## src/rtl/mic_level_meter.sv

```systemverilog
// Microphone loudness meter: per-window peak magnitude of ADC samples, quantised to
// a 0..16 level with optional one-step-per-window decay, plus a thermometer bar.
module mic_level_meter #(
    parameter int WINDOW   = 4096,
    parameter int MIDPOINT = 2048,
    parameter int HOLD_EN  = 1
) (
    input  logic        clock,
    input  logic        reset,
    input  logic        sample_valid,
    input  logic [11:0] sample,
    output logic [4:0]  level,
    output logic [15:0] bar,
    output logic        level_valid
);
    localparam int CW = $clog2(WINDOW);

    logic [CW-1:0] win_cnt;
    logic          win_end;
    logic [12:0]   mag13;
    logic [11:0]   mag;
    logic          s1_valid;
    logic          s1_last;
    logic [11:0]   peak_acc;
    logic [11:0]   new_peak;
    logic [4:0]    win_level;
    logic [4:0]    held;
    logic [4:0]    held_next;
    logic [15:0]   bar_next;

    assign win_end = (win_cnt == CW'(WINDOW - 1));

    // Distance from midpoint computed in 13 bits so sample=0 yields 2048 cleanly
    always_comb begin
        if (sample >= 12'(MIDPOINT))
            mag13 = {1'b0, sample} - 13'(MIDPOINT);
        else
            mag13 = 13'(MIDPOINT) - {1'b0, sample};
    end

    always_ff @(posedge clock or posedge reset) begin
        if (reset) begin
            win_cnt  <= '0;
            mag      <= '0;
            s1_valid <= 1'b0;
            s1_last  <= 1'b0;
        end else begin
            s1_valid <= sample_valid;
            s1_last  <= sample_valid && win_end;
            if (sample_valid) begin
                mag     <= 12'(mag13);
                win_cnt <= win_end ? '0 : win_cnt + CW'(1);
            end
        end
    end

    assign new_peak  = (mag > peak_acc) ? mag : peak_acc;
    assign win_level = 5'(new_peak >> 7);

    always_comb begin
        if (HOLD_EN != 0)
            held_next = (win_level >= held) ? win_level : held - 5'd1;
        else
            held_next = win_level;
    end

    always_comb begin
        bar_next = '0;
        for (int i = 0; i < 16; i++)
            bar_next[i] = (5'(i) < held_next);
    end

    // Closing sample folds into the finished window while the accumulator restarts at 0
    always_ff @(posedge clock or posedge reset) begin
        if (reset) begin
            peak_acc    <= '0;
            held        <= '0;
            level       <= '0;
            bar         <= '0;
            level_valid <= 1'b0;
        end else begin
            level_valid <= 1'b0;
            if (s1_valid) begin
                if (s1_last) begin
                    peak_acc    <= '0;
                    held        <= held_next;
                    level       <= held_next;
                    bar         <= bar_next;
                    level_valid <= 1'b1;
                end else begin
                    peak_acc <= new_peak;
                end
            end
        end
    end
endmodule

```

## config.mk

```make
export PLATFORM = ihp-sg13g2
export DESIGN_NAME = mic_level_meter
export DESIGN_NICKNAME = d
export VERILOG_FILES = /design/src/rtl/mic_level_meter.sv
export SDC_FILE = /design/constraint.sdc
export NUM_CORES = 1
export LEC_CHECK = 0
export ABC_AREA = 1
export BUFFER_PORTS_ARGS = -buffer_cell sg13g2_buf_4
export CORE_MARGIN = 22
export CORE_UTILIZATION = 40
export CTS_BUF_LIST = sg13g2_buf_8
export CTS_CLUSTER_DIAMETER = 30
export DETAILED_ROUTE_END_ITERATION = 12
export GPL_TIMING_DRIVEN = 0
export PLACE_DENSITY = 0.62
export SLEW_MARGIN = 30
export SYNTH_ARGS = -nofsm -noshare
export SYNTH_HDL_FRONTEND = slang
export SYNTH_SLANG_ARGS = --single-unit
```

## constraint.sdc

```tcl
create_clock -name clock -period 2.7 [get_ports clock]
set_input_delay 0.54 -clock clock [delete_from_list [all_inputs] [get_ports clock]]
set_output_delay 0.54 -clock clock [all_outputs]
set_load 0.005 [all_outputs]
```

Yosys cells after proc, flatten, opt, wreduce, memory -nomap -nowiden
Cells that the tools add are included.
W data, S select, Z words.
- input bits: 15
- logic and storage cells: 44
- output and inout port bits: 22
- bits in registers: 60
- mux-type cells: 7
- eq/ne operators: 1
- $add $sub $neg: 4
- reduce and logical (&&, ||, !) cells: 4
- magnitude comparators: 19
- operator list (operator ; count):
    $mux W12 ; 4
    $lt A4 B5 Y1 const A ; 8
    $lt A3 B5 Y1 const A ; 4
    $add A12 B1 Y12 const B ; 1
    $eq A12 B12 Y1 const B ; 1
    $ge A12 B12 Y1 const B ; 1
    $gt A12 B12 Y1 ; 1
    $sub A12 B12 Y12 const A ; 1
    $sub A12 B12 Y12 const B ; 1
    $lt A1 B5 Y1 const A ; 2
    $lt A2 B5 Y1 const A ; 2
    $ge A5 B5 Y1 ; 1
    $mux W5 ; 1
    $sub A5 B1 Y5 const B ; 1
    $reduce_and A2 Y1 ; 2
    $mux W1 ; 2
    $reduce_bool A2 Y1 ; 1
    $logic_and A1 B1 Y1 ; 1

Longest topological paths before layout
Gate-level depths: netlist of run 1.
- depth after elaboration: 5
- depth in mapped cells: 28
- mapped depth without buffers: 28

Least setup slack after synthesis of run 1
OpenSTA, ideal clock, no wires.
- path type: register to register
- start: reg peak_acc[11]
- end: reg bar[13]
- slack: 0.825 ns
- stages on the path, launching flop included: 22
- path buffers: 0
- data required time: 2.580 ns
- clock period less this slack: 1.875 ns
- library setup time: 0.120 ns
- data arrival time: 1.755 ns
- cell sequence: dfrbpq_1 -> xnor2_1 -> o21ai_1 -> nor2_2 -> nand3_1 -> nor3_2 -> nand2_2 -> nand2_2 -> nand2_2 -> nand2_2 -> nor2b_1 -> nor2_2 -> nand2_1 -> nand2_1 -> nand2_2 -> nand2_2 -> nand2_2 -> o21ai_1 -> nand2_2 -> nand2_2 -> nor2b_2 -> nand2b_1
- word-level cells in the longest chain between the ends: 5
- ends and longest elaborated chain (what ; line ; source):
    start: declaration ; 24 ; logic [11:0] peak_acc;
    start signal: assignment ; 91 ; peak_acc <= new_peak;
    $gt A12 B12 Y1 ; 57 ; assign new_peak = (mag > peak_acc) ? mag : peak_acc;
    $mux W12 * ; 57 ;
    $ge A5 B5 Y1 ; 62 ; held_next = (win_level >= held) ? win_level : held - 5'd1;
    $mux W5 * ; 62 ;
    $lt A4 B5 Y1 * ; 70 ; bar_next[i] = (5'(i) < held_next);
    end signal: assignment ; 88 ; bar <= bar_next;
    end: declaration ; 13 ; output logic [15:0] bar,
Mark *: on every way between the ends. The rest lies on a longest branch, timed or not. The select of a mux whose other input is x is not followed.
A chain may end at the register's enable or synchronous reset.

Worst setup path in the final report of run 1
- start: reg peak_acc[11]
- end: reg bar[0]
- word-level cells in the longest chain between the ends: 5
- ends and longest elaborated chain (what ; line):
    $gt A12 B12 Y1 ; 57
    $mux W12 * ; 57
    $ge A5 B5 Y1 ; 62
    $mux W5 * ; 62
    $lt A1 B5 Y1 * ; 70
Marked as above.

==> flow_summary.json, run 1 <==
{
  "grt_pass1_wl_um": 15170,
  "syn_inst": 373,
  "final_cell_mix": "nand2_1 (71), dfrbpq_1 (59), inv_1 (44)",
  "critPathSlowestCell": "o21ai_1",
  "rsz0062_at_grt": "false",
  "finClkSkew_ns": 0.008243,
  "cts_made_buffers": 17,
  "finalSetupTns_ns": 0,
  "timing.rr.start": "peak_acc[11]$_DFFE_PP0P_",
  "vias": 2502,
  "hold_path_startpoint": "win_cnt[11]$_DFFE_PP0P_",
  "hold_viol": 0,
  "power.leakage_uw": 0.4863,
  "cp_num_buf_inv": 0,
  "clock_path_buffers": 2,
  "post-route-period-util_pct": 82.63,
  "tightest_slew_ns": 0.4606,
  "synth-warning-count": 1,
  "final_cell_area_sq_um": 6655,
  "hp-class": "reg -> reg",
  "fmax_ghz": 0.4482,
  "portBuffers": 36,
  "min_to": "win_cnt[11]$_DFFE_PP0P_",
  "place_hpwl_um": 7262,
  "cpMostUsedCell": "nand2_2",
  "die_h_um": 162.3,
  "synth_top_cell_by_area": "dfrbpq_1",
  "crit_path_start_kind": "register",
  "post-route-drc-count": 0,
  "finalNonFillerCells": 446,
  "clk_pin_slew_worst_paths_ns": 0.03,
  "holdPathStages": 1,
  "taps": 0,
  "worstPathCellList": "xnor2_1 -> o21ai_1 -> nor2_2 -> nand3_1 -> nor3_2 -> nand2_2 -> nand2_2 -> nand2_2 -> nand2_2 -> nor2b_1 -> nor2_2 -> nand2_1 -> nand2_1 -> nand2_2 -> nand2_2 -> nand2_2 -> o21ai_1 -> nand2_2 -> nor2_1 -> a22oi_1",
  "grtUsageTotal_pct": 5.088,
  "fillCellCount": 833,
  "synth_flop_cell": "dfrbpq_1",
  "regArea_sq_um": 2890,
  "placed_cell_area_sq_um": 6227,
  "rr_worst_depth": 20,
  "syn_nets": 388,
  "io_pins": 37,
  "cts_max_level": 4,
  "setup_viol": 0,
  "grt_max_degree": 17,
  "status": "finished, violations left",
  "dp.cells": 424,
  "antenna_found_initial": 0,
  "cts-resized-gates": 0,
  "end_kind": "register",
  "wl_um": 9281,
  "timing.rr.end": "bar[0]$_DFFE_PP0P_",
  "vdd_ir_drop_max_uv": 17030,
  "cts_hold_buf": 0,
  "ys_seq_area_share_pct": 51.65,
  "critPathMaxStageDelay_ns": 0.33,
  "cts_tree": "done",
  "die_area_sq_um": 26330,
  "drive_gt1_share_pct": 19.96,
  "path_delay_family": "simple AND/OR/NAND/NOR gates",
  "netlist_area_sq_um": 5596,
  "crit_arrival_ns": 2.32,
  "fin_util_pct": 48.10,
  "multi_input_area_sq_um": 2380,
  "cts_root_buf": "buf_8",
  "maxCapViolCount": 0,
  "drv_fanout": 1,
  "routedWlPerCell_um": 20.81,
  "yosys_register_bits": 59,
  "cts_sinks": 59,
  "synth_top_area_share_pct": 51.65,
  "synth_cell_types": 26,
  "finalNetCount": 458,
  "postCtsSetupBuffers": 0,
  "drtPass1Iterations": 4,
  "r2r_slack_ns": 0.47,
  "drt_iter0_markers": 96,
  "synth.avg_cell_area_sq_um": 15.00,
  "min_period_ns": 2.231,
  "start_util_pct": 40.44,
  "grt.overflow.total": 0,
  "place_congestion": 0.4868,
  "worst-path-max-fanout": 7,
  "critical_path_class": "reg -> reg",
  "slew_viol_final": 0,
  "violations": "fanout limit",
  "insertion_delay_ns": 0.22,
  "vias_per_cell": 5.610,
  "required_ns": 2.79,
  "layout_commonest_cell": "nand2_1",
  "grt_pass1_vias": 2620,
  "die_w_um": 162.3,
  "row_count": 31,
  "relSlewSlack_pct": 81.63,
  "power_per_cell_area_nw_per_um2": 396.6,
  "syn_to_final_growth_pct": 18.94,
  "synthTopCellsByArea": "dfrbpq_1 (52%), nand2_1 (9.2%), o21ai_1 (6.2%), nor2_1 (5.4%), xnor2_1 (3.9%)",
  "core_area_sq_um": 13840,
  "antenna_cells": 0,
  "drtAntennaViolNets": 0
}
==> kinds of logic (layout without fill, tap and decap cells) <==
family,after synthesis,in the layout,synth area share [%]
and+or+nand+nor,174,174,25.97
AOI/OAI and AO/OA,62,62,10.34
DFF,59,59,51.65
buffers and inverters,54,127,5.804
xor gates and xnor gates,24,24,6.226
==> Yosys cell counts, drive strengths merged, types with 6 or more instances <==
master / number
nand3: 14
a21oi: 18
nor2: 47
nor2b: 8
inv: 48
dfrbpq: 59
xnor2: 15
buf: 6
nand2: 88
o21ai: 38
xor2: 9
==> report_power, final <==
group / total [uW] / internal [uW] / switching (uW)
Clock: 717 / 462 / 255
Combinational: 483 / 191 / 292
Sequential: 1440 / 1370 / 65.3
==> per-stage QoR <==
stage / total power [uW] / setup slack [ns] / hold WS [ns]
floorplan: 1820 / 0.8249 / 0.2547
global placement: 1917 / 0.4724 / 0.2653
detailed placement: 1933 / 0.4842 / 0.2720
CTS: 2658 / 0.4717 / 0.2806
global route: 2767 / 0.2424 / 0.2882
finish: 2640 / 0.4690 / 0.2772
==> flip-flops by register name, indices dropped and copies added (netlist names) <==
signal	flops
win_cnt	12
level_valid	1
s1_last	1
bar	15
peak_acc	12
mag	12
s1_valid	1
level	5
==> routing by layer <==
layer	share of wire [%]	track usage, %	routed length [um]
Metal2	53	12.53	4924
Metal3	45	8.317	4203
Metal4	1.6	0	152
Metal5	0	0	0
==> final cells by class <==
class | count | area share, %
Sequential cell | 59 | 43.43
Multi-Input combinational cell | 260 | 35.77
Timing Repair Buffer | 51 | 9.487
Clock buffer | 17 | 6.025
Inverter | 48 | 4.226
Buffer | 6 | 0.6543
Clock inverter | 5 | 0.4089
==> worst max path at each step <==
stage | from | endpoint | slack [ns] | cells after the start
2_1_floorplan | peak_acc[11]$_DFFE_PP0P_ | bar[13]$_DFFE_PP0P_ | 0.82 | 21
3_3_place_gp | reset | level[4]$_DFFE_PP0P_ | 0.47 | 2
3_5_place_dp | peak_acc[11]$_DFFE_PP0P_ | bar[1]$_DFFE_PP0P_ | 0.48 | 20
4_1_cts | peak_acc[11]$_DFFE_PP0P_ | bar[1]$_DFFE_PP0P_ | 0.47 | 20
5_1_grt | peak_acc[11]$_DFFE_PP0P_ | bar[5]$_DFFE_PP0P_ | 0.24 | 20
6_report | peak_acc[11]$_DFFE_PP0P_ | bar[0]$_DFFE_PP0P_ | 0.47 | 20
Note: power is estimated with default switching activity, not from simulation.
==> inputs of run 2 (changes only) <==
--- a/config.mk
+++ b/config.mk
@@ -13,7 +13,7 @@
 export CTS_CLUSTER_DIAMETER = 30
 export DETAILED_ROUTE_END_ITERATION = 12
 export GPL_TIMING_DRIVEN = 0
-export PLACE_DENSITY = 0.62
+export PLACE_DENSITY = 0.65
 export SLEW_MARGIN = 30
 export SYNTH_ARGS = -nofsm -noshare
 export SYNTH_HDL_FRONTEND = slang
==> constraint.sdc (replaced) <==
create_clock -name clock -period 2 [get_ports clock]
set_input_delay 0.4 -clock clock [delete_from_list [all_inputs] [get_ports clock]]
set_output_delay 0.4 -clock clock [all_outputs]
set_load 0.005 [all_outputs]
==> run 2 against run 1 <==
  * The flow finishes with violations (fanout limit, setup timing)
  * Total power increased by 44%
  * Fmax increased by 2.6%
  * Utilization increased by 2.8 points
  * Critical path depth increased by 4
  * Global-route usage increased by 0.27 points
  * Routed wire length increased by 11%
  * Hold slack got worse by 0.0058 ns
  * Combinational power increased by 83%
  * Sequential power increased by 36%
  * Sequential share of layout area decreased by 2.2 points
  * Largest cell class unchanged
==> flow_summary.json, run 2 (synthesis gave the netlist of run 1 again) <==
{
  "min_to": "s1_valid$_DFF_PP0_",
  "fin_util_pct": 50.93,
  "power.internal_uw": 2871,
  "maxCapViolCount": 0,
  "insertion_delay_ns": 0.22,
  "core_area_sq_um": 13840,
  "io_pins": 37,
  "timing.rr.end": "bar[1]$_DFFE_PP0P_",
  "place_hpwl_um": 7243,
  "holdPathStages": 1,
  "drt_iter0_markers": 149,
  "relSlewSlack_pct": 90.10,
  "worst-path-max-fanout": 7,
  "setup_ws_ns": -0.1747,
  "post-route-period-util_pct": 108.7,
  "cts_sinks": 59,
  "taps": 0,
  "clk_pin_slew_worst_paths_ns": 0.03,
  "antenna_found_initial": 0,
  "multi_input_area_sq_um": 2451,
  "cpMostUsedCell": "nand2_2",
  "start_util_pct": 40.44,
  "crit_path_start_kind": "register",
  "syn_to_final_growth_pct": 25.94,
  "rr_worst_depth": 24,
  "die_w_um": 162.3,
  "grt.overflow.total": 0,
  "grt_pass1_vias": 2757,
  "portBuffers": 36,
  "end_kind": "register",
  "seq_power_share_pct": 51.4,
  "drt-metal2-wl_um": 5365,
  "rsz0062_at_grt": "true",
  "routedWlPerCell_um": 21.22,
  "row_count": 31,
  "required_ns": 2.09,
  "slew_viol_final": 0,
  "grtUsageTotal_pct": 5.357,
  "largest_register": "bar",
  "min_period_ns": 2.175,
  "cts_max_level": 4,
  "antenna_cells": 0,
  "violations": "fanout limit, setup timing",
  "cts_hold_buf": 0,
  "vdd_ir_drop_max_uv": 9705,
  "worstPathCellList": "inv_2 -> nand2_2 -> o21ai_1 -> inv_1 -> nand2b_2 -> nor2b_1 -> nand3_1 -> nor3_2 -> nand2_2 -> nand2_2 -> nand2b_2 -> nand2_2 -> nand2_2 -> nand2_2 -> nand2_2 -> nand2_2 -> nand2_2 -> nand2_2 -> nand2_2 -> o21ai_1 -> buf_2 -> nor2_2 -> nor2_2 -> nand3b_1",
  "drtPass1Iterations": 4,
  "fillCellCount": 808,
  "final_cell_mix": "nand2_1 (62), buf_1 (55), dfrbpq_1 (49)",
  "vias_per_cell": 5.686,
  "comb_power_share_pct": 23.2,
  "switching_share_pct": 24.65,
  "dp.cells": 424,
  "grt_max_degree": 17,
  "crit_arrival_ns": 2.26,
  "layout_commonest_cell": "nand2_1",
  "critical_path_class": "reg -> reg",
  "clock_path_buffers": 2,
  "wl_metal4_um": 486,
  "wl_um": 10270,
  "clockPowerShare_pct": 25.4,
  "cts_tree": "done",
  "regArea_sq_um": 2908,
  "hold_path_startpoint": "sample_valid",
  "drtAntennaViolNets": 0,
  "r2r_slack_ns": -0.17,
  "startpoint": "peak_acc[9]$_DFFE_PP0P_",
  "setup_viol": 16,
  "wl_metal3_um": 4420,
  "power_per_cell_area_nw_per_um2": 540.8,
  "drive_gt1_share_pct": 25.41,
  "drv_fanout": 1,
  "fmax_ghz": 0.4598,
  "cts_root_buf": "buf_8",
  "post-route-drc-count": 0,
  "vias": 2752,
  "hold_viol": 0,
  "tightest_slew_ns": 0.2483,
  "critPathSlowestCell": "dfrbpq_2",
  "largest_register_ff_count": 15,
  "place_congestion": 0.4814,
  "top_layer": "Metal4",
  "status": "finished, violations left",
  "power.leakage_uw": 0.4672,
  "die_h_um": 162.3,
  "power.switching_uw": 939.5,
  "cts_made_buffers": 17,
  "die_area_sq_um": 26330,
  "finClkSkew_ns": 0.003641,
  "finalNonFillerCells": 484,
  "finalNetCount": 496,
  "critPathMaxStageDelay_ns": 0.19,
  "grt_pass1_wl_um": 16040,
  "hp-class": "in -> reg",
  "timing.rr.start": "peak_acc[9]$_DFFE_PP0P_"
}
run 2: cell types whose count changed in the layout (fill, tap and decap cells not counted), moves of 3 or more:
cell | before | now
dfrbpq_1 | 59 | 49
nand2_1 | 71 | 62
nand2_2 | 17 | 26
nor2_1 | 42 | 33
dfrbpq_2 | 0 | 10
nor2_2 | 5 | 14
buf_1 | 21 | 55
buf_2 | 0 | 3
run 2: layout make-up:
| type | count | area share, % |
|---|---|---|
| repair buffers | 89 | 13.18 |
| clock inverters | 5 | 0.3862 |
| multi-input cells | 260 | 34.78 |
| clock buffers | 17 | 5.690 |
| inverters | 48 | 4.068 |
| plain buffers | 6 | 0.6179 |
| flip-flops and latches | 59 | 41.27 |
run 2: routing by layer:
layer | up-vias | track usage (%)
Metal1 | 1445 | -
Metal5 | - | 0
Metal2 | 1238 | 13.61
Metal4 | 0 | 0.1396
Metal3 | 69 | 8.330
run 2: how the worst max path moves through the flow:
stage / to
3_5_place_dp: bar[1]$_DFFE_PP0P_
5_1_grt: bar[1]$_DFFE_PP0P_
2_1_floorplan: bar[13]$_DFFE_PP0P_
3_3_place_gp: bar[1]$_DFFE_PP0P_
6_report: bar[1]$_DFFE_PP0P_
4_1_cts: bar[1]$_DFFE_PP0P_
run 2: what timing repair did:
item	in CTS	in global routing
setup buffers	26	16
endpoints found under the setup margin	17	26
resized for setup	9	23
pin swaps	11	21
run 2: power groups by stage:
stage | Sequential, uW | Combinational (uW) | Clock, uW
global placement | 1960 | 627 | 0
global route | 1970 | 976 | 1040
floorplan | 1940 | 518 | 0
finish | 1960 | 883 | 970
detailed placement | 1960 | 651 | 0
CTS | 1950 | 777 | 989
run 2: stage by stage:
stage	setup TNS (ns)	total power [uW]	worst slack (ns)	hold WS [ns]	area, sq um
2_1_floorplan	0	2457	0.1249	0.2547	5596
3_3_place_gp	-5.721	2583	-0.1780	0.2659	6118
3_5_place_dp	-2.381	2608	-0.2100	0.2694	6227
4_1_cts	-0.1075	3716	-0.02606	0.2553	6891
5_1_grt	-4.864	3987	-0.3428	0.2450	7047
6_report	-1.838	3811	-0.1747	0.2714	7047
run 2: worst max-delay path: cells and delay by family (launching register included):
family                 cells  cell delay [ns]
DFF                        1             0.19
buffers and inverters      3             0.24
AOI/OAI and AO/OA          2             0.24
and+or+nand+nor           19             1.37
